The PDK used here is IHP SG13G2 with a modified .lib file: the timing, capacitance and power values were changed, while the .lef, .gds and wire RC files are unchanged. All results below are for the modified .lib, and differ from what the original PDK gives.

--- src/rtl/hood_mode_sequencer.sv ---
// rtl/hood_mode_sequencer.sv - range hood operating-mode FSM with hurricane, exit-delay and self-clean countdowns
module hood_mode_sequencer #(
  parameter int HURRICANE_SEC  = 60,
  parameter int EXIT_DELAY_SEC = 60,
  parameter int CLEAN_SEC      = 180,
  parameter int CNT_W          = 8
) (
  input  logic             clk,
  input  logic             reset,
  input  logic             tick_1hz,
  input  logic             power_on,
  input  logic             btn_menu,
  input  logic             btn_lvl1,
  input  logic             btn_lvl2,
  input  logic             btn_lvl3,
  input  logic             btn_clean,
  output logic [2:0]       state,
  output logic [1:0]       fan_lvl,
  output logic [CNT_W-1:0] countdown,
  output logic             hurricane_used,
  output logic             clean_done
);

  typedef enum logic [2:0] {
    S_OFF     = 3'd0,
    S_STANDBY = 3'd1,
    S_MENU    = 3'd2,
    S_LVL1    = 3'd3,
    S_LVL2    = 3'd4,
    S_LVL3    = 3'd5,
    S_EXIT    = 3'd6,
    S_CLEAN   = 3'd7
  } state_t;

  localparam logic [CNT_W-1:0] HURRICANE_LOAD = CNT_W'(HURRICANE_SEC);
  localparam logic [CNT_W-1:0] EXIT_LOAD      = CNT_W'(EXIT_DELAY_SEC);
  localparam logic [CNT_W-1:0] CLEAN_LOAD     = CNT_W'(CLEAN_SEC);

  state_t st;
  logic   expiry;

  assign state = st;
  // The tick that finds countdown at 1 (or lower, defensively) ends the timed state.
  assign expiry = tick_1hz && (countdown <= CNT_W'(1));

  always_ff @(posedge clk or negedge reset) begin
    if (!reset) begin
      st             <= S_OFF;
      fan_lvl        <= 2'd0;
      countdown      <= '0;
      hurricane_used <= 1'b0;
      clean_done     <= 1'b0;
    end else begin
      clean_done <= 1'b0;
      if (!power_on) begin
        st             <= S_OFF;
        fan_lvl        <= 2'd0;
        countdown      <= '0;
        hurricane_used <= 1'b0;
      end else begin
        // Outputs only change on transitions, so each branch sets them for the state it enters.
        case (st)
          S_OFF: begin
            st        <= S_STANDBY;
            fan_lvl   <= 2'd0;
            countdown <= '0;
          end
          S_STANDBY: begin
            if (btn_menu) st <= S_MENU;
          end
          S_MENU: begin
            if (btn_menu) begin
              st <= S_STANDBY;
            end else if (btn_lvl1) begin
              st      <= S_LVL1;
              fan_lvl <= 2'd1;
            end else if (btn_lvl2) begin
              st      <= S_LVL2;
              fan_lvl <= 2'd2;
            end else if (btn_lvl3 && !hurricane_used) begin
              st             <= S_LVL3;
              fan_lvl        <= 2'd3;
              countdown      <= HURRICANE_LOAD;
              hurricane_used <= 1'b1;
            end else if (btn_clean) begin
              st        <= S_CLEAN;
              fan_lvl   <= 2'd0;
              countdown <= CLEAN_LOAD;
            end
          end
          S_LVL1, S_LVL2: begin
            if (btn_menu) begin
              st      <= S_STANDBY;
              fan_lvl <= 2'd0;
            end else if (btn_lvl1) begin
              st      <= S_LVL1;
              fan_lvl <= 2'd1;
            end else if (btn_lvl2) begin
              st      <= S_LVL2;
              fan_lvl <= 2'd2;
            end
          end
          S_LVL3: begin
            // Expiry outranks btn_menu; a tick alongside btn_menu is absorbed by the EXIT load.
            if (expiry) begin
              st        <= S_LVL2;
              fan_lvl   <= 2'd2;
              countdown <= '0;
            end else if (btn_menu) begin
              st        <= S_EXIT;
              fan_lvl   <= 2'd3;
              countdown <= EXIT_LOAD;
            end else if (tick_1hz) begin
              countdown <= countdown - 1'b1;
            end
          end
          S_EXIT: begin
            if (expiry) begin
              st        <= S_STANDBY;
              fan_lvl   <= 2'd0;
              countdown <= '0;
            end else if (tick_1hz) begin
              countdown <= countdown - 1'b1;
            end
          end
          S_CLEAN: begin
            if (expiry) begin
              st         <= S_STANDBY;
              fan_lvl    <= 2'd0;
              countdown  <= '0;
              clean_done <= 1'b1;
            end else if (tick_1hz) begin
              countdown <= countdown - 1'b1;
            end
          end
        endcase
      end
    end
  end

endmodule

--- config.mk ---
export PLATFORM = ihp-sg13g2
export DESIGN_NAME = hood_mode_sequencer
export DESIGN_NICKNAME = d
export VERILOG_FILES = /design/src/rtl/hood_mode_sequencer.sv
export SDC_FILE = /design/constraint.sdc
export NUM_CORES = 1
export LEC_CHECK = 0
export BUFFER_PORTS_ARGS = -buffer_cell sg13g2_buf_1
export CAP_MARGIN = 20
export CORE_MARGIN = 20
export CORE_UTILIZATION = 25
export CTS_BUF_LIST = sg13g2_buf_8
export CTS_CLUSTER_DIAMETER = 80
export DETAILED_ROUTE_END_ITERATION = 16
export LIB_FILES = /design/modified/sg13g2_stdcell_typ_1p20V_25C.lib
export PLACE_DENSITY = 0.38
export SLEW_MARGIN = 20
export SYNTH_ARGS = -nofsm -noshare
export SYNTH_HDL_FRONTEND = slang
export SYNTH_SLANG_ARGS = --single-unit
--- constraint.sdc ---
create_clock -name clk -period 2.5 [get_ports clk]
set_clock_uncertainty 0.05 [all_clocks]
set_input_delay 0.5 -clock clk [delete_from_list [all_inputs] [get_ports clk]]
set_output_delay 0.5 -clock clk [all_outputs]
set_load 0.005 [all_outputs]
--- ihp-sg13g2_excerpts/config.mk ---
# Excerpt of ihp-sg13g2/config.mk
# The design's config.mk overrides what is set with ?=.
export DONT_USE_CELLS += \
sg13g2_lgcp_1 \
sg13g2_sighold \
sg13g2_slgcp_1 \
sg13g2_dfrbp_2
export IO_PLACER_V ?= Metal2
export IO_PLACER_H ?= Metal3
export MIN_ROUTING_LAYER    ?= Metal2
export MAX_ROUTING_LAYER    ?= Metal5
--- ihp-sg13g2_excerpts/tech.lef ---
# Excerpt of ihp-sg13g2/lef/sg13g2_tech.lef
LAYER Metal1
  TYPE ROUTING ;
  DIRECTION HORIZONTAL ;
  PITCH 0.42 ;
  WIDTH 0.16 ;
END Metal1
LAYER Metal2
  TYPE ROUTING ;
  DIRECTION VERTICAL ;
  PITCH 0.48 ;
  WIDTH 0.20 ;
END Metal2
LAYER Metal3
  TYPE ROUTING ;
  DIRECTION HORIZONTAL ;
  PITCH 0.42 ;
  WIDTH 0.20 ;
END Metal3
LAYER Metal4
  TYPE ROUTING ;
  DIRECTION VERTICAL ;
  PITCH 0.48 ;
  WIDTH 0.20 ;
END Metal4
LAYER Metal5
  TYPE ROUTING ;
  DIRECTION HORIZONTAL ;
  PITCH 0.42 ;
  WIDTH 0.20 ;
END Metal5
# Excerpt of ihp-sg13g2/lef/sg13g2_stdcell.lef
SITE CoreSite
  CLASS CORE ;
  SIZE 0.48 BY 3.78 ;
END CoreSite
--- ihp-sg13g2_excerpts/setRC.tcl ---
# Excerpt of ihp-sg13g2/setRC.tcl
# kohm/um and pF/um, for estimates until the routed wires are extracted.
set_layer_rc -layer Metal2 -resistance 2.53519E-03 -capacitance 1.69121E-04
set_layer_rc -layer Metal3 -resistance 1.54329E-03 -capacitance 1.82832E-04
set_layer_rc -layer Metal4 -resistance 6.31424E-04 -capacitance 1.66454E-04
set_layer_rc -layer Metal5 -resistance 6.84051E-04 -capacitance 8.57431E-05
set_wire_rc -signal -resistance 2.07259E-03 -capacitance 1.73072E-04
set_wire_rc -clock -resistance 2.48603E-03 -capacitance 1.44812E-04
--- ihp-sg13g2_excerpts/modified/cells.lib ---
/* modified .lib: these are not the original PDK's values */
/* Excerpt of the modified library that the flow read. It holds, for a selection of cell families,
   the type with the most instances after synthesis (run 1). It also covers part of the worst setup
   path after layout (run 1). Some of that path's arcs have their delay table, with only the index
   points near the path's slews and loads. Of an arc's conditions, only those that set its delay on
   the path are kept. Further tables are examples, with their first few index points only. Other
   cells, attributes and tables are omitted. */
/* /design/modified/sg13g2_stdcell_typ_1p20V_25C.lib (modified) */
library (sg13g2_stdcell_typ_1p20V_25C) {
  delay_model : table_lookup;
  capacitive_load_unit (1,pf);
  leakage_power_unit : "1pW";
  time_unit : "1ns";
  voltage_unit : "1V";
  nom_voltage : 1.2;
  power_lut_template (POWER_7x7ds1) {
    variable_1 : input_transition_time;
    variable_2 : total_output_net_capacitance;
  }
  lu_table_template (TIMING_DELAY_7x7ds1) {
    variable_1 : input_net_transition;
    variable_2 : total_output_net_capacitance;
  }
  power_lut_template (passive_POWER_7x1ds1) {
    variable_1 : input_transition_time;
  }
  cell (sg13g2_a21oi_1) {
    area : 9.072;
    cell_leakage_power : 159.123;
    pin (Y) {
      direction : "output";
      function : "!((A1*A2)+B1)";
    }
    pin (A1) {
      direction : "input";
      capacitance : 0.00310434;
      rise_capacitance : 0.0030755;
      fall_capacitance : 0.00313318;
    }
    pin (A2) {
      direction : "input";
      capacitance : 0.00314097;
      rise_capacitance : 0.00318869;
      fall_capacitance : 0.00309325;
    }
    pin (B1) {
      direction : "input";
      capacitance : 0.00296464;
      rise_capacitance : 0.00303726;
      fall_capacitance : 0.00289202;
    }
  }
  cell (sg13g2_a221oi_1) {
    area : 14.5152;
    pin (Y) {
      direction : "output";
      function : "!((A1*A2)+(B1*B2)+C1)";
      timing () {
        related_pin : "C1";
        timing_sense : negative_unate;
        timing_type : combinational;
        when : "(!A1 * !A2 * B1 * !B2)";
        cell_rise (TIMING_DELAY_7x7ds1) {
          index_1 ("0.0186, 0.0966");
          index_2 ("0.001, 0.0234");
          values ( \
            "0.0730025, 0.273462", \
            "0.10708, 0.312216" \
          );
        }
      }
    }
    pin (A1) {
      direction : "input";
      capacitance : 0.00305555;
      rise_capacitance : 0.00302949;
      fall_capacitance : 0.00308161;
    }
    pin (A2) {
      direction : "input";
      capacitance : 0.00309254;
      rise_capacitance : 0.00314228;
      fall_capacitance : 0.00304282;
    }
    pin (B1) {
      direction : "input";
      capacitance : 0.00301227;
      rise_capacitance : 0.0030037;
      fall_capacitance : 0.00302084;
    }
    pin (B2) {
      direction : "input";
      capacitance : 0.00311121;
      rise_capacitance : 0.00317781;
      fall_capacitance : 0.00304462;
    }
    pin (C1) {
      direction : "input";
      capacitance : 0.00294158;
      rise_capacitance : 0.00302137;
      fall_capacitance : 0.00286178;
    }
  }
  cell (sg13g2_and2_1) {
    area : 9.072;
    cell_leakage_power : 177.517;
    pin (X) {
      direction : "output";
      function : "(A*B)";
      timing () {
        related_pin : "A";
        timing_sense : positive_unate;
        timing_type : combinational;
        cell_rise (TIMING_DELAY_7x7ds1) {
          index_1 ("0.0186, 0.0966, 0.174");
          index_2 ("0.001, 0.0234, 0.039");
          values ( \
            "0.0682864, 0.139134, 0.184149", \
            "0.101442, 0.173292, 0.218228", \
            "0.123199, 0.195901, 0.241069" \
          );
        }
      }
    }
    pin (A) {
      direction : "input";
      capacitance : 0.00261884;
      rise_capacitance : 0.0026207;
      fall_capacitance : 0.00261696;
    }
    pin (B) {
      direction : "input";
      capacitance : 0.0026122;
      rise_capacitance : 0.00266718;
      fall_capacitance : 0.00255722;
    }
  }
  cell (sg13g2_buf_1) {
    area : 7.2576;
    pin (X) {
      direction : "output";
      function : "A";
      timing () {
        related_pin : "A";
        timing_sense : positive_unate;
        timing_type : combinational;
        cell_rise (TIMING_DELAY_7x7ds1) {
          index_1 ("0.0186, 0.0966, 0.174");
          index_2 ("0.0234, 0.039, 0.0648, 0.108");
          values ( \
            "0.122234, 0.168424, 0.244668, 0.372027", \
            "0.158182, 0.204448, 0.280571, 0.408125", \
            "0.181026, 0.227204, 0.303456, 0.430839" \
          );
        }
      }
    }
    pin (A) {
      direction : "input";
      capacitance : 0.00194652;
      rise_capacitance : 0.00197175;
      fall_capacitance : 0.00192128;
    }
  }
  cell (sg13g2_buf_8) {
    area : 23.5872;
    cell_leakage_power : 595.713;
    pin (X) {
      direction : "output";
      function : "A";
    }
    pin (A) {
      direction : "input";
      capacitance : 0.00736657;
      rise_capacitance : 0.00748961;
      fall_capacitance : 0.00724354;
    }
  }
  cell (sg13g2_dfrbpq_1) {
    area : 48.9888;
    cell_leakage_power : 377.782;
    pin (Q) {
      direction : "output";
      function : "IQ";
      timing () {
        related_pin : "CLK";
        timing_sense : non_unate;
        timing_type : rising_edge;
        cell_rise (TIMING_DELAY_7x7ds1) {
          index_1 ("0.0186, 0.0966");
          index_2 ("0.0234, 0.039");
          values ( \
            "0.252574, 0.301954", \
            "0.29606, 0.345573" \
          );
        }
      }
    }
    pin (CLK) {
      direction : "input";
      capacitance : 0.00282507;
      rise_capacitance : 0.00302874;
      fall_capacitance : 0.00258746;
      internal_power () {
        rise_power (passive_POWER_7x1ds1) {
          index_1 ("0.0186, 0.0966, 0.174");
          values ( \
            "0.0058548, 0.00565007, 0.00566406" \
          );
        }
      }
    }
    pin (D) {
      direction : "input";
      capacitance : 0.00144801;
      rise_capacitance : 0.00143772;
      fall_capacitance : 0.00145831;
    }
    pin (RESET_B) {
      direction : "input";
      capacitance : 0.00518839;
      rise_capacitance : 0.00519852;
      fall_capacitance : 0.00517995;
    }
    ff (IQ,IQN) {
      clear : "RESET_B'";
      clocked_on : "CLK";
      next_state : "D";
    }
  }
  cell (sg13g2_inv_1) {
    area : 5.4432;
    cell_leakage_power : 69.9336;
    pin (Y) {
      direction : "output";
      function : "!(A)";
      timing () {
        related_pin : "A";
        timing_sense : negative_unate;
        timing_type : combinational;
        cell_rise (TIMING_DELAY_7x7ds1) {
          index_1 ("0.0186, 0.0966");
          index_2 ("0.001, 0.0234, 0.039");
          values ( \
            "0.0368108, 0.151965, 0.229365", \
            "0.0713018, 0.228008, 0.308492" \
          );
        }
      }
    }
    pin (A) {
      direction : "input";
      capacitance : 0.00217926;
      rise_capacitance : 0.00221859;
      fall_capacitance : 0.00213994;
    }
  }
  cell (sg13g2_mux2_1) {
    area : 18.144;
    cell_leakage_power : 362.118;
    pin (X) {
      direction : "output";
      function : "(!S*A0)+(S*A1)";
      timing () {
        related_pin : "S";
        timing_sense : negative_unate;
        timing_type : combinational;
        when : "(A0 * !A1)";
        cell_fall (TIMING_DELAY_7x7ds1) {
          index_1 ("0.174, 0.3294, 0.6408");
          index_2 ("0.001, 0.0234");
          values ( \
            "0.257044, 0.344673", \
            "0.29763, 0.385385", \
            "0.356995, 0.444781" \
          );
        }
      }
    }
    pin (A0) {
      direction : "input";
      capacitance : 0.00261372;
      rise_capacitance : 0.00265363;
      fall_capacitance : 0.0025738;
    }
    pin (A1) {
      direction : "input";
      capacitance : 0.00271153;
      rise_capacitance : 0.00275129;
      fall_capacitance : 0.00267178;
    }
    pin (S) {
      direction : "input";
      capacitance : 0.00474729;
      rise_capacitance : 0.00479079;
      fall_capacitance : 0.00470379;
    }
  }
  cell (sg13g2_nand3_1) {
    area : 9.072;
    cell_leakage_power : 74.9789;
    pin (Y) {
      direction : "output";
      function : "!(A*B*C)";
      timing () {
        related_pin : "C";
        timing_sense : negative_unate;
        timing_type : combinational;
        cell_fall (TIMING_DELAY_7x7ds1) {
          index_1 ("0.174, 0.3294, 0.6408");
          index_2 ("0.001, 0.0234, 0.039");
          values ( \
            "0.184795, 0.462839, 0.637958", \
            "0.228011, 0.546544, 0.731751", \
            "0.284399, 0.685184, 0.892494" \
          );
        }
      }
    }
    pin (A) {
      direction : "input";
      capacitance : 0.002563;
      rise_capacitance : 0.00259501;
      fall_capacitance : 0.00253098;
    }
    pin (B) {
      direction : "input";
      capacitance : 0.00267845;
      rise_capacitance : 0.00277227;
      fall_capacitance : 0.00258462;
    }
    pin (C) {
      direction : "input";
      capacitance : 0.00265146;
      rise_capacitance : 0.00275922;
      fall_capacitance : 0.0025437;
    }
  }
  cell (sg13g2_nor2_1) {
    area : 7.2576;
    cell_leakage_power : 83.7527;
    pin (Y) {
      direction : "output";
      function : "!(A+B)";
      internal_power () {
        related_pin : "B";
        rise_power (POWER_7x7ds1) {
          index_1 ("0.0186, 0.0966");
          index_2 ("0.001, 0.0234");
          values ( \
            "0.00199674, 0.00237021", \
            "0.00192217, 0.00214379" \
          );
        }
      }
    }
    pin (A) {
      direction : "input";
      capacitance : 0.0022501;
      rise_capacitance : 0.00222901;
      fall_capacitance : 0.00227119;
    }
    pin (B) {
      direction : "input";
      capacitance : 0.0021601;
      rise_capacitance : 0.00221465;
      fall_capacitance : 0.00210555;
    }
  }
  cell (sg13g2_nor2b_1) {
    area : 9.072;
    pin (Y) {
      direction : "output";
      function : "!(A+!B_N)";
      timing () {
        related_pin : "B_N";
        timing_sense : positive_unate;
        timing_type : combinational;
        cell_rise (TIMING_DELAY_7x7ds1) {
          index_1 ("0.0966, 0.174");
          index_2 ("0.001, 0.0234, 0.039");
          values ( \
            "0.129678, 0.291492, 0.402279", \
            "0.156196, 0.318233, 0.42898" \
          );
        }
      }
    }
    pin (A) {
      direction : "input";
      capacitance : 0.00216338;
      rise_capacitance : 0.00221806;
      fall_capacitance : 0.00210869;
    }
    pin (B_N) {
      direction : "input";
      capacitance : 0.00167679;
      rise_capacitance : 0.00169914;
      fall_capacitance : 0.00165445;
    }
  }
  cell (sg13g2_o21ai_1) {
    area : 9.072;
    cell_leakage_power : 176.03;
    pin (Y) {
      direction : "output";
      function : "!((A1+A2)*B1)";
      timing () {
        related_pin : "A1";
        timing_sense : negative_unate;
        timing_type : combinational;
        cell_rise (TIMING_DELAY_7x7ds1) {
          index_1 ("0.0186, 0.0966");
          index_2 ("0.001, 0.0234, 0.039");
          values ( \
            "0.0741941, 0.248226, 0.367392", \
            "0.105837, 0.284196, 0.403676" \
          );
        }
      }
      internal_power () {
        related_pin : "B1";
        rise_power (POWER_7x7ds1) {
          index_1 ("0.0186, 0.0966, 0.174");
          index_2 ("0.001, 0.0234, 0.039");
          values ( \
            "0.00126008, 0.0016422, 0.00163653", \
            "0.00114597, 0.00146658, 0.00149558", \
            "0.00125629, 0.00135895, 0.00146041" \
          );
        }
      }
    }
    pin (A1) {
      direction : "input";
      capacitance : 0.00276467;
      rise_capacitance : 0.00284063;
      fall_capacitance : 0.00268871;
    }
    pin (A2) {
      direction : "input";
      capacitance : 0.00273929;
      rise_capacitance : 0.00289258;
      fall_capacitance : 0.002586;
    }
    pin (B1) {
      direction : "input";
      capacitance : 0.0026319;
      rise_capacitance : 0.00270569;
      fall_capacitance : 0.0025581;
    }
  }
  cell (sg13g2_or3_2) {
    area : 14.5152;
    cell_leakage_power : 199.35;
    pin (X) {
      direction : "output";
      function : "(A+B+C)";
      timing () {
        related_pin : "A";
        timing_sense : positive_unate;
        timing_type : combinational;
        cell_rise (TIMING_DELAY_7x7ds1) {
          index_1 ("0.0186, 0.0966, 0.174");
          index_2 ("0.001, 0.0468");
          values ( \
            "0.0826603, 0.16442", \
            "0.131252, 0.213796", \
            "0.166066, 0.250861" \
          );
        }
      }
    }
    pin (A) {
      direction : "input";
      capacitance : 0.00268912;
      rise_capacitance : 0.00269774;
      fall_capacitance : 0.00268049;
    }
    pin (B) {
      direction : "input";
      capacitance : 0.0026224;
      rise_capacitance : 0.00265858;
      fall_capacitance : 0.00258622;
    }
    pin (C) {
      direction : "input";
      capacitance : 0.00249258;
      rise_capacitance : 0.0025948;
      fall_capacitance : 0.00239036;
    }
  }
}
# results with the modified .lib
**Yosys cells after proc, flatten, opt, wreduce, memory -nomap -nowiden**

Cells that the tools add are included.

- Muxes and demuxes: 47
- Add/subtract/negate cells: 1
- Reductions and logical operators: 10
- Eq/ne operators: 24
- $lt $le $gt $ge: 1

Operators by type and width:

| kind | number |
|---|---|
| 2-to-1 mux 8 bit | 10 |
| 2-to-1 mux 3 bit | 13 |
| one-hot mux 8 bit (4 select lines) | 1 |
| 2-to-1 mux 2 bit | 12 |
| one-hot mux 3 bit (6 select lines) | 1 |
| AND reduction 5 bit | 3 |
| equality test 3 bit, second input constant | 4 |
| inequality test 3 bit, second input constant | 4 |
| one-hot mux 2 bit (5 select lines) | 1 |
| 2-to-1 mux 1 bit | 9 |
| less-or-equal comparator 8 x 1 -> 1 bit, second input constant | 1 |
| inequality test 4 bit, second input constant | 2 |
| subtractor 8 x 1 -> 8 bit, second input constant | 1 |
| inequality test 7 bit, second input constant | 1 |
| equality test 3 x 2 -> 1 bit, second input constant | 2 |
| inequality test 2 bit, second input constant | 3 |
| inequality test 6 x 2 -> 1 bit, second input constant | 1 |
| inequality test 6 bit, second input constant | 1 |
| AND reduction 6 bit | 1 |
| inequality test 5 x 2 -> 1 bit, second input constant | 1 |
| inequality test 5 bit, second input constant | 1 |
| inequality test 2 x 1 -> 1 bit, second input constant | 2 |
| OR reduction 2 bit | 2 |
| equality test 3 x 1 -> 1 bit, second input constant | 1 |
| other kinds (4) | 5 |

- Register bits: 15
- Logic and storage cells: 88
- Output and inout bits: 15

**Longest topological paths before layout**

Gate-level depths: netlist (run 1).

- Depth after elaboration: 8
- Mapped depth: 8

**Worst setup path after synthesis (run 1)**

No wires, ideal clock.

- Kind: input port to flip-flop
- From: input port power_on
- To: register st[0] (netlist: state[0])
- Setup slack: 769 ps
- Library setup time: 143 ps
- Data arrival time: 1,538 ps
- Cell stages on the path: 6
- Data required time: 2,307 ps
- Path through: nand2b_1 -> nor4_2 -> or3_2 -> nor2_2 -> a221oi_1 -> mux2_1

- Word-level cells in the longest chain between the ends: 2
- Elaborated cells between the ends (all ways): 7
- Those cells by class: eq/ne (5); mux (1); reduce/logical (1)

Ends and longest elaborated chain:

| what | RTL line | source |
|---|---|---|
| start, declared | 11 | `input logic power_on,` |
| inequality test 7 bit (no source line), or another cell as far along | n/a |  |
| AND reduction 5 bit (no source line) | n/a |  |
| end signal, assigned | 48 | `st <= S_OFF;` |
| end signal, assigned | 56 | `st <= S_OFF;` |
| end signal, assigned | 64 | `st <= S_STANDBY;` |
| end, declared | 39 | `state_t st;` |

Parallel ways exist; a longest one is shown, timed or not.
A chain may end at the register's enable or synchronous reset.

**Worst setup path after layout (run 1)**

- From: register st[2] (netlist: state[2])
- To: register st[0] (netlist: state[0])

- Word-level cells in the longest chain between the ends: 4
- Elaborated cells between the ends (all ways): 18
- Those cells by class: eq/ne (12); mux (2); reduce/logical (4)

Ends and longest elaborated chain:

| what | RTL line | source |
|---|---|---|
| equality test 3 x 2 -> 1 bit / equality test 3 bit (equally long branches) | 62 | `case (st)` |
| OR reduction 2 bit (on tied branches) | n/a |  |
| inequality test 5 bit (no source line), or another cell as far along | n/a |  |
| AND reduction 5 bit (no source line) / 2-to-1 mux 3 bit (equally long branches) | n/a |  |

Parallel ways exist; a longest one is shown, timed or not.

**Cells and area after synthesis (run 1), for the excerpt's cell types**

Cells by type:

| cell type | number | total area (µm²) |
|---|---|---|
| o21ai_1 | 34 | 308.4 |
| nor2_1 | 21 | 152.4 |
| dfrbpq_1 | 15 | 734.8 |
| inv_1 | 9 | 49.0 |
| a21oi_1 | 8 | 72.6 |
| nand3_1 | 8 | 72.6 |
| nor2b_1 | 8 | 72.6 |
| and2_1 | 7 | 63.5 |
| a221oi_1 | 5 | 72.6 |
| buf_8 | 4 | 94.3 |
| mux2_1 | 4 | 72.6 |
| or3_2 | 2 | 29.0 |
| buf_1 | 1 | 7.3 |
| other types (14) | 37 | 400.8 |
| all cells | 163 | 2,202.5 |

**Slew, load and delay along the final worst setup path (run 1)**

Extracted parasitics: loads include the wires, and delays are computed at the effective capacitance, not at the whole load.

- Kind: flip-flop to flip-flop
- Launch clock arrival: 0.1423 ns

Arcs:

| cell type | arc | edge in and out | input wire delay (ns) | input transition (ns) | fanout | load (pF) | cell delay (ns) |
|---|---|---|---|---|---|---|---|
| dfrbpq_1 | CLK->Q | rise->rise | 0.0000 | 0.0246 | 8 | 0.0357 | 0.2944 |
| nor2b_1 | B_N->Y | rise->rise | 0.0013 | 0.1712 | 1 | 0.0031 | 0.1704 |
| buf_1 | A->X | rise->rise | 0.0000 | 0.0800 | 8 | 0.0432 | 0.2086 |
| nand3_1 | C->Y | rise->fall | 0.0006 | 0.1918 | 1 | 0.0037 | 0.2241 |
| nand3b_1 | B->Y | fall->rise | 0.0000 | 0.1522 | 1 | 0.0025 | 0.1374 |
| buf_1 | A->X | rise->rise | 0.0000 | 0.1192 | 6 | 0.0301 | 0.1843 |
| nor2_2 | B->Y | rise->fall | 0.0008 | 0.1366 | 3 | 0.0127 | 0.0901 |
| a221oi_1 | C1->Y | fall->rise | 0.0001 | 0.0600 | 3 | 0.0145 | 0.2132 |
| mux2_1 | S->X | rise->fall | 0.0000 | 0.2982 | 1 | 0.0040 | 0.3011 |

- Data arrival time: 1.9689 ns
- Data required time: 2.4521 ns
- Setup slack: 0.4832 ns

# results with the modified .lib
==> reports/summary.txt, run 1 <==
Post-CTS Hold Buffers: 0
IO Count: 24
average vias per placed instance: 6.46
clock buffer depth: 2
fin nets: 205
Buf+Inv Stages, Crit Path: 2
total gr overflow: 0
crit share post-route: 0.807
clock sink count: 15
first-pass GRT wire length: 8750 um
Multi-input gate area: 1260 um^2
post-route core utilization: 0.286
Remaining DRCs: 0
clk root buf: buf_8
r2r worst-path depth: 8
Seq pwr share: 0.304
Hold Path Class: reg2reg
CP startpoint kind: flop
VDD IR-drop max: 0.00238 V
max-slew violation count: 0
Crit Path Class: reg2reg
area grow syn2layout: 10.2%
post-route setup TNS: 0 ps
die width: 134 um
Port Buf Inserts: 23
Max Freq: 496 MHz
Worst slew margin: 0.829
Clk Latency, worst-skew pair: 140 ps
Tap Cells: 0
Final Setup Violations: 0
Metal3 usage: 0.0675
DR pass1 iterations: 4
max-fanout violation count: 0
vias in the first global route: 1298
number of max-cap violations: 0
Worst-path clk slew: 20 ps
Post-CTS Setup Inserts: 0
syn avg cell area: 13.5 um^2
Metal2 Usage GRT: 0.119
CP Cell Sequence: nor2b_1 > buf_1 > nand3_1 > nand3b_1 > buf_1 > nor2_2 > a221oi_1 > mux2_1
post-synthesis cell area: 2200 um^2
Worst Path Max Fanout: 8
Top Family by Delay on Critical Path: simple AND/OR/NAND/NOR gates
gpl congestion: 0.485
Die Span Y: 134 um
#FFs+latches synth: 15
total track usage: 0.0450
status: complete, no violations
critical path arrival: 1970 ps
Core Area: 8490 um^2
htree depth: 2
initial antenna violation count: 0
share of layout cells above drive strength 1: 0.0769
Worst path slowest cell: mux2_1
Mapped Nets: 172
crit-path max cell delay: 300 ps
sequential cell area: 735 um^2
Leak: 378 nW
Metal4 global-route usage: 0
Fill cells: 601
final wirelength: 5550 um
# diodes: 0
Avg WL per Cell: 28.5 um
ANT nets after route: 0
TritonCTS clock tree: done
busiest layer in global routing: Metal2
clock share of power: 0.216
Final Critical Period: 2020 ps
Seq/Total Area, Yosys: 0.334
WHS Path Cells: 2
initial core utilization: 0.259
detailed-route via count: 1260
top_reg_cell synth: dfrbpq_1
Crit. End Element: flop
pwr/cell area: 372 nW/um^2
HPWL Detailed: 4500 um
Worst-Margin Slew: 428 ps
Netlist cell types: 27
CP required: 2450 ps
Initial DRC Count: 98
unrepaired setup endpoints after global routing: false
YS warnings: 1
Cells after Synth: 163
Levels on crit path: 8
DIE AREA: 17900 um^2
Internal Power: 0.507 mW
Final Hold Viols: 0
CTS Buf Count: 5
combinational share of power: 0.480
largest net degree at the start of global routing: 9
Psw: 0.396 mW
sw frac: 0.438
FP Rows: 24
Post-CTS Resized: 0
Top cell by count, worst path: buf_1
[metrics by stage]
step	area, um^2	hold slack, ps	setup WS (ps)	instances	power [mW]
floorplan	2200	280	769	163	0.589
global placement	2300	299	438	189	0.714
detailed placement	2300	292	409	189	0.711
CTS	2430	300	470	195	0.911
global route	2430	320	286	195	0.984
finish	2430	300	483	195	0.903
[Yosys cell counts (3+ instances only)]
| library cell | n | area share |
|---|---|---|
| a221oi_1 | 5 | 0.033 |
| buf_4 | 3 | 0.020 |
| a21oi_1 | 8 | 0.033 |
| nand2b_1 | 7 | 0.029 |
| a22oi_1 | 4 | 0.020 |
| nor2b_1 | 8 | 0.033 |
| nand3_1 | 8 | 0.033 |
| nor3_1 | 3 | 0.012 |
| o21ai_1 | 34 | 0.14 |
| nor2_1 | 21 | 0.069 |
| nand2_1 | 8 | 0.026 |
| and2_1 | 7 | 0.029 |
| buf_8 | 4 | 0.043 |
| dfrbpq_1 | 15 | 0.33 |
| mux2_1 | 4 | 0.033 |
| inv_1 | 9 | 0.022 |
[worst paths after layout]
path | from | slack [ps] | end
min in group asynchronous | reset | 690 | fan_lvl[1]
worst max-delay path | state[2] | 480 | state[0]
max in group asynchronous | reset | 1380 | countdown[1]
worst min register to register | countdown[3] | 300 | countdown[3]
worst max register to register | state[2] | 480 | state[0]
worst min-delay path | countdown[3] | 300 | countdown[3]
[kinds of logic (layout without fill, tap and decap cells)]
logic type,count (synthesis),count (layout),synth area share
simple gates,75,75,0.316
compound gates,51,51,0.226
buf+inv,18,50,0.0923
flops,15,15,0.334
mux,4,4,0.0330
[power groups by stage]
stage	Clock (mW)	Combinational (mW)	Sequential, mW
after CTS	0.199	0.436	0.276
after detailed placement	0	0.434	0.277
after global placement	0	0.439	0.275
after floorplan	0	0.331	0.258
final	0.195	0.433	0.275
after global routing	0.209	0.492	0.283
[layout make-up]
cell class / count / share of cell area
multi-input cells: 130 / 0.521
flip-flops and latches: 15 / 0.303
repair buffers: 35 / 0.105
clock buffers: 5 / 0.0486
inverters: 9 / 0.0202
clock inverters: 1 / 0.00224
[state kept, by name (all words and copies together) (netlist names)]
register / count
countdown: 8
hurricane_used: 1
fan_lvl: 2
clean_done: 1
state: 3
[metal layers]
layer / vias up / routed length, um
Metal1: 649 / -
Metal4: 0 / 127
Metal2: 585 / 2980
Metal3: 26 / 2450
Metal5: - / 0
[cell usage in the layout (no fill, tap or decap), types with 3 or more instances in the layout]
cell      synthesis  layout
a22oi_1           4       4
nand3_1           8       8
inv_1             9      10
nand2_1           8       8
a21oi_1           8       8
nand2b_1          7       7
nor2b_1           8       8
dfrbpq_1         15      15
a221oi_1          5       5
o21ai_1          34      34
and2_1            7       7
buf_8             4       5
nor2_1           21      21
nor3_1            3       3
mux2_1            4       4
buf_1             1      34
[worst register-to-register path, stage by stage, from the launching register on]
cell	delay, ps
dfrbpq_1	290
nor2b_1	170
buf_1	210
nand3_1	220
nand3b_1	140
buf_1	180
nor2_2	90
a221oi_1	210
mux2_1	300
Power figures use the tool's default switching activity.
==> inputs of run 2 (changes only) <==
--- a/config.mk
+++ b/config.mk
@@ -5,6 +5,7 @@
 export SDC_FILE = /design/constraint.sdc
 export NUM_CORES = 1
 export LEC_CHECK = 0
+export ABC_AREA = 1
 export BUFFER_PORTS_ARGS = -buffer_cell sg13g2_buf_1
 export CAP_MARGIN = 20
 export CORE_MARGIN = 20
@@ -13,7 +14,7 @@
 export CTS_CLUSTER_DIAMETER = 80
 export DETAILED_ROUTE_END_ITERATION = 16
 export LIB_FILES = /design/modified/sg13g2_stdcell_typ_1p20V_25C.lib
-export PLACE_DENSITY = 0.38
+export PLACE_DENSITY = 0.4
 export SLEW_MARGIN = 20
 export SYNTH_ARGS = -nofsm -noshare
 export SYNTH_HDL_FRONTEND = slang
==> constraint.sdc (replaced) <==
create_clock -name clk -period 1.8 [get_ports clk]
set_clock_uncertainty 0.05 [all_clocks]
set_input_delay 0.36 -clock clk [delete_from_list [all_inputs] [get_ports clk]]
set_output_delay 0.36 -clock clk [all_outputs]
set_load 0.005 [all_outputs]
# results with the modified .lib
==> run 2 against run 1 <==
  * Largest power group unchanged
  * Total power grew 49%
  * Largest cell class unchanged
  * Worst setup slack worse by 260 ps
  * Die area decreased by 6.5%
  * Via count decreased by 4.3%
  * First-iteration DRC count down 64%
  * Sequential share of layout area up 0.23 points
==> reports/summary.txt, run 2 <==
status: complete, no violations
vias in the first global route: 1262
Area after DPL: 2280 um^2
average vias per placed instance: 5.72
Worst slew margin: 0.895
Final Setup Violations: 0
Levels on crit path: 10
fin area: 2410 um^2
VDD IR-drop max: 0.00355 V
R2R Setup Slk: 230 ps
top post-synthesis cells by count: nor2_1 (40), o21ai_1 (22), nor3_1 (19)
total track usage: 0.0438
Largest Register: countdown
Worst-path clk slew: 30 ps
critical path arrival: 1520 ps
CP Cell Sequence: inv_2 > nor2_1 > nor2_1 > o21ai_1 > o21ai_1 > nor2_2 > inv_4 > nor2_1 > inv_1 > o21ai_1
CTS Buf Count: 5
Leak: 309 nW
Final Hold Viols: 0
initial antenna violation count: 0
unrepaired setup endpoints after global routing: false
syn avg cell area: 12.2 um^2
DIE AREA: 16800 um^2
Remaining DRCs: 0
Final Critical Period: 1570 ps
HPWL Detailed: 4080 um
detailed-route via count: 1206
post-synthesis cell area: 2000 um^2
Clk Latency, worst-skew pair: 140 ps
Worst Path Max Fanout: 8
CP startpoint kind: flop
top_reg_cell synth: dfrbpq_1
fin nets: 221
htree depth: 2
max-fanout violation count: 0
first-pass GRT wire length: 7840 um
R2R Path End: countdown[3]
max-slew violation count: 0
Tap Cells: 0
Netlist cell types: 20
#FFs+latches synth: 15
ANT nets after route: 0
post-synth top area cell: dfrbpq_1
Area contributors post-synth: dfrbpq_1 (37%), nor2_1 (15%), o21ai_1 (10%), nor3_1 (8.6%), a21oi_1 (5.0%)
final wirelength: 4950 um
largest net degree at the start of global routing: 9
DR pass1 iterations: 3
hold_sp: fan_lvl[1]
pwr/cell area: 560 nW/um^2
YS warnings: 1
TritonCTS clock tree: done
Die Span Y: 129 um
clk root buf: buf_8
IO Count: 24
post-route setup TNS: 0 ps
die width: 129 um
Worst Setup SP: state[2]
clock buffer depth: 2
Seq/Total Area, Yosys: 0.368
Avg WL per Cell: 23.5 um
last element of the critical path: countdown[3]
Buf+Inv Stages, Crit Path: 3
clock sink count: 15
Hold Path Class: reg2reg
RR Startpoint: state[2]
r2r worst-path depth: 10
initial core utilization: 0.271
Crit. End Element: flop
Crit Path Class: reg2reg
Post-CTS Setup Inserts: 0
area grow syn2layout: 20.5%
share of layout cells above drive strength 1: 0.0900
Mapped Nets: 173
Max Freq: 635 MHz
# diodes: 0
Worst-Margin Slew: 264 ps
Initial DRC Count: 35
Cells after Synth: 164
total gr overflow: 0
Min Hold Slack: 287 ps
FP Rows: 22
most common cell in the netlist: nor2_1
Port Buf Inserts: 23
crit-path max cell delay: 310 ps
Worst path slowest cell: dfrbpq_1
Post-CTS Hold Buffers: 0
max FFs per register: 8
gpl congestion: 0.491
CP required: 1740 ps
Core Area: 7380 um^2
Top Family by Delay on Critical Path: simple AND/OR/NAND/NOR gates
Synth top area share: 0.368
number of max-cap violations: 0
crit share post-route: 0.875
most frequent cells in the layout: nor2_1 (40), buf_1 (40), o21ai_1 (22)
## run 2: final cells by class
cell class | instances | area (um^2)
inverters | 19 | 114
fillers | 522 | 4980
flip-flops and latches | 15 | 735
clock buffers | 5 | 118
clock inverters | 1 | 5.44
repair buffers | 42 | 308
multi-input cells | 129 | 1130
## run 2: worst min-delay path by stage
stage,to,cells past startpoint
after floorplan,fan_lvl[0],2
after global placement,fan_lvl[1],2
after detailed placement,fan_lvl[1],2
after CTS,fan_lvl[1],2
after global routing,hurricane_used,2
final,fan_lvl[1],2
## run 2: metal layers
metal	vias to the layer above	wire length [um]	global-route usage
Metal1	650	-	-
Metal2	540	2620	0.113
Metal3	16	2220	0.0672
Metal5	-	0	0
Metal4	0	107	0
## run 2: worst min-delay path: cells and delay by family, from the launching register on
family           cells  cell delay, ps
AND/OR/NAND/NOR      1              50
AO/OA/AOI/OAI        1              50
flip-flops           1             200
## run 2: metrics by stage
step	utilization	setup slack, ps	power, mW	std cells
floorplan	-	371	0.840	164
global route	0.326	42.4	1.50	211
global placement	0.309	-55.0	1.10	205
CTS	0.326	145	1.37	211
detailed placement	0.309	39.6	1.09	205
finish	0.326	225	1.35	211
## run 2: what timing repair did
| action | CTS | global route |
|---|---|---|
| resized for setup | 0 | 2 |
| hold endpoints to repair | 0 | 0 |
| setup endpoints to repair | 0 | 5 |
## run 2: kinds of logic (layout without fill, tap and decap cells)
kind of cell    after synthesis  in the layout  share of synthesized area
buf+inv                      20             67                     0.0681
flops                        15             15                      0.368
compound gates               34             34                      0.157
xor+xnor                      3              3                     0.0218
simple gates                 92             92                      0.386
## run 2: where the power goes
part,switching [mW],internal [mW]
logic,0.392,0.261
clock network,0.0923,0.177
registers,0.0911,0.335
total,0.576,0.773
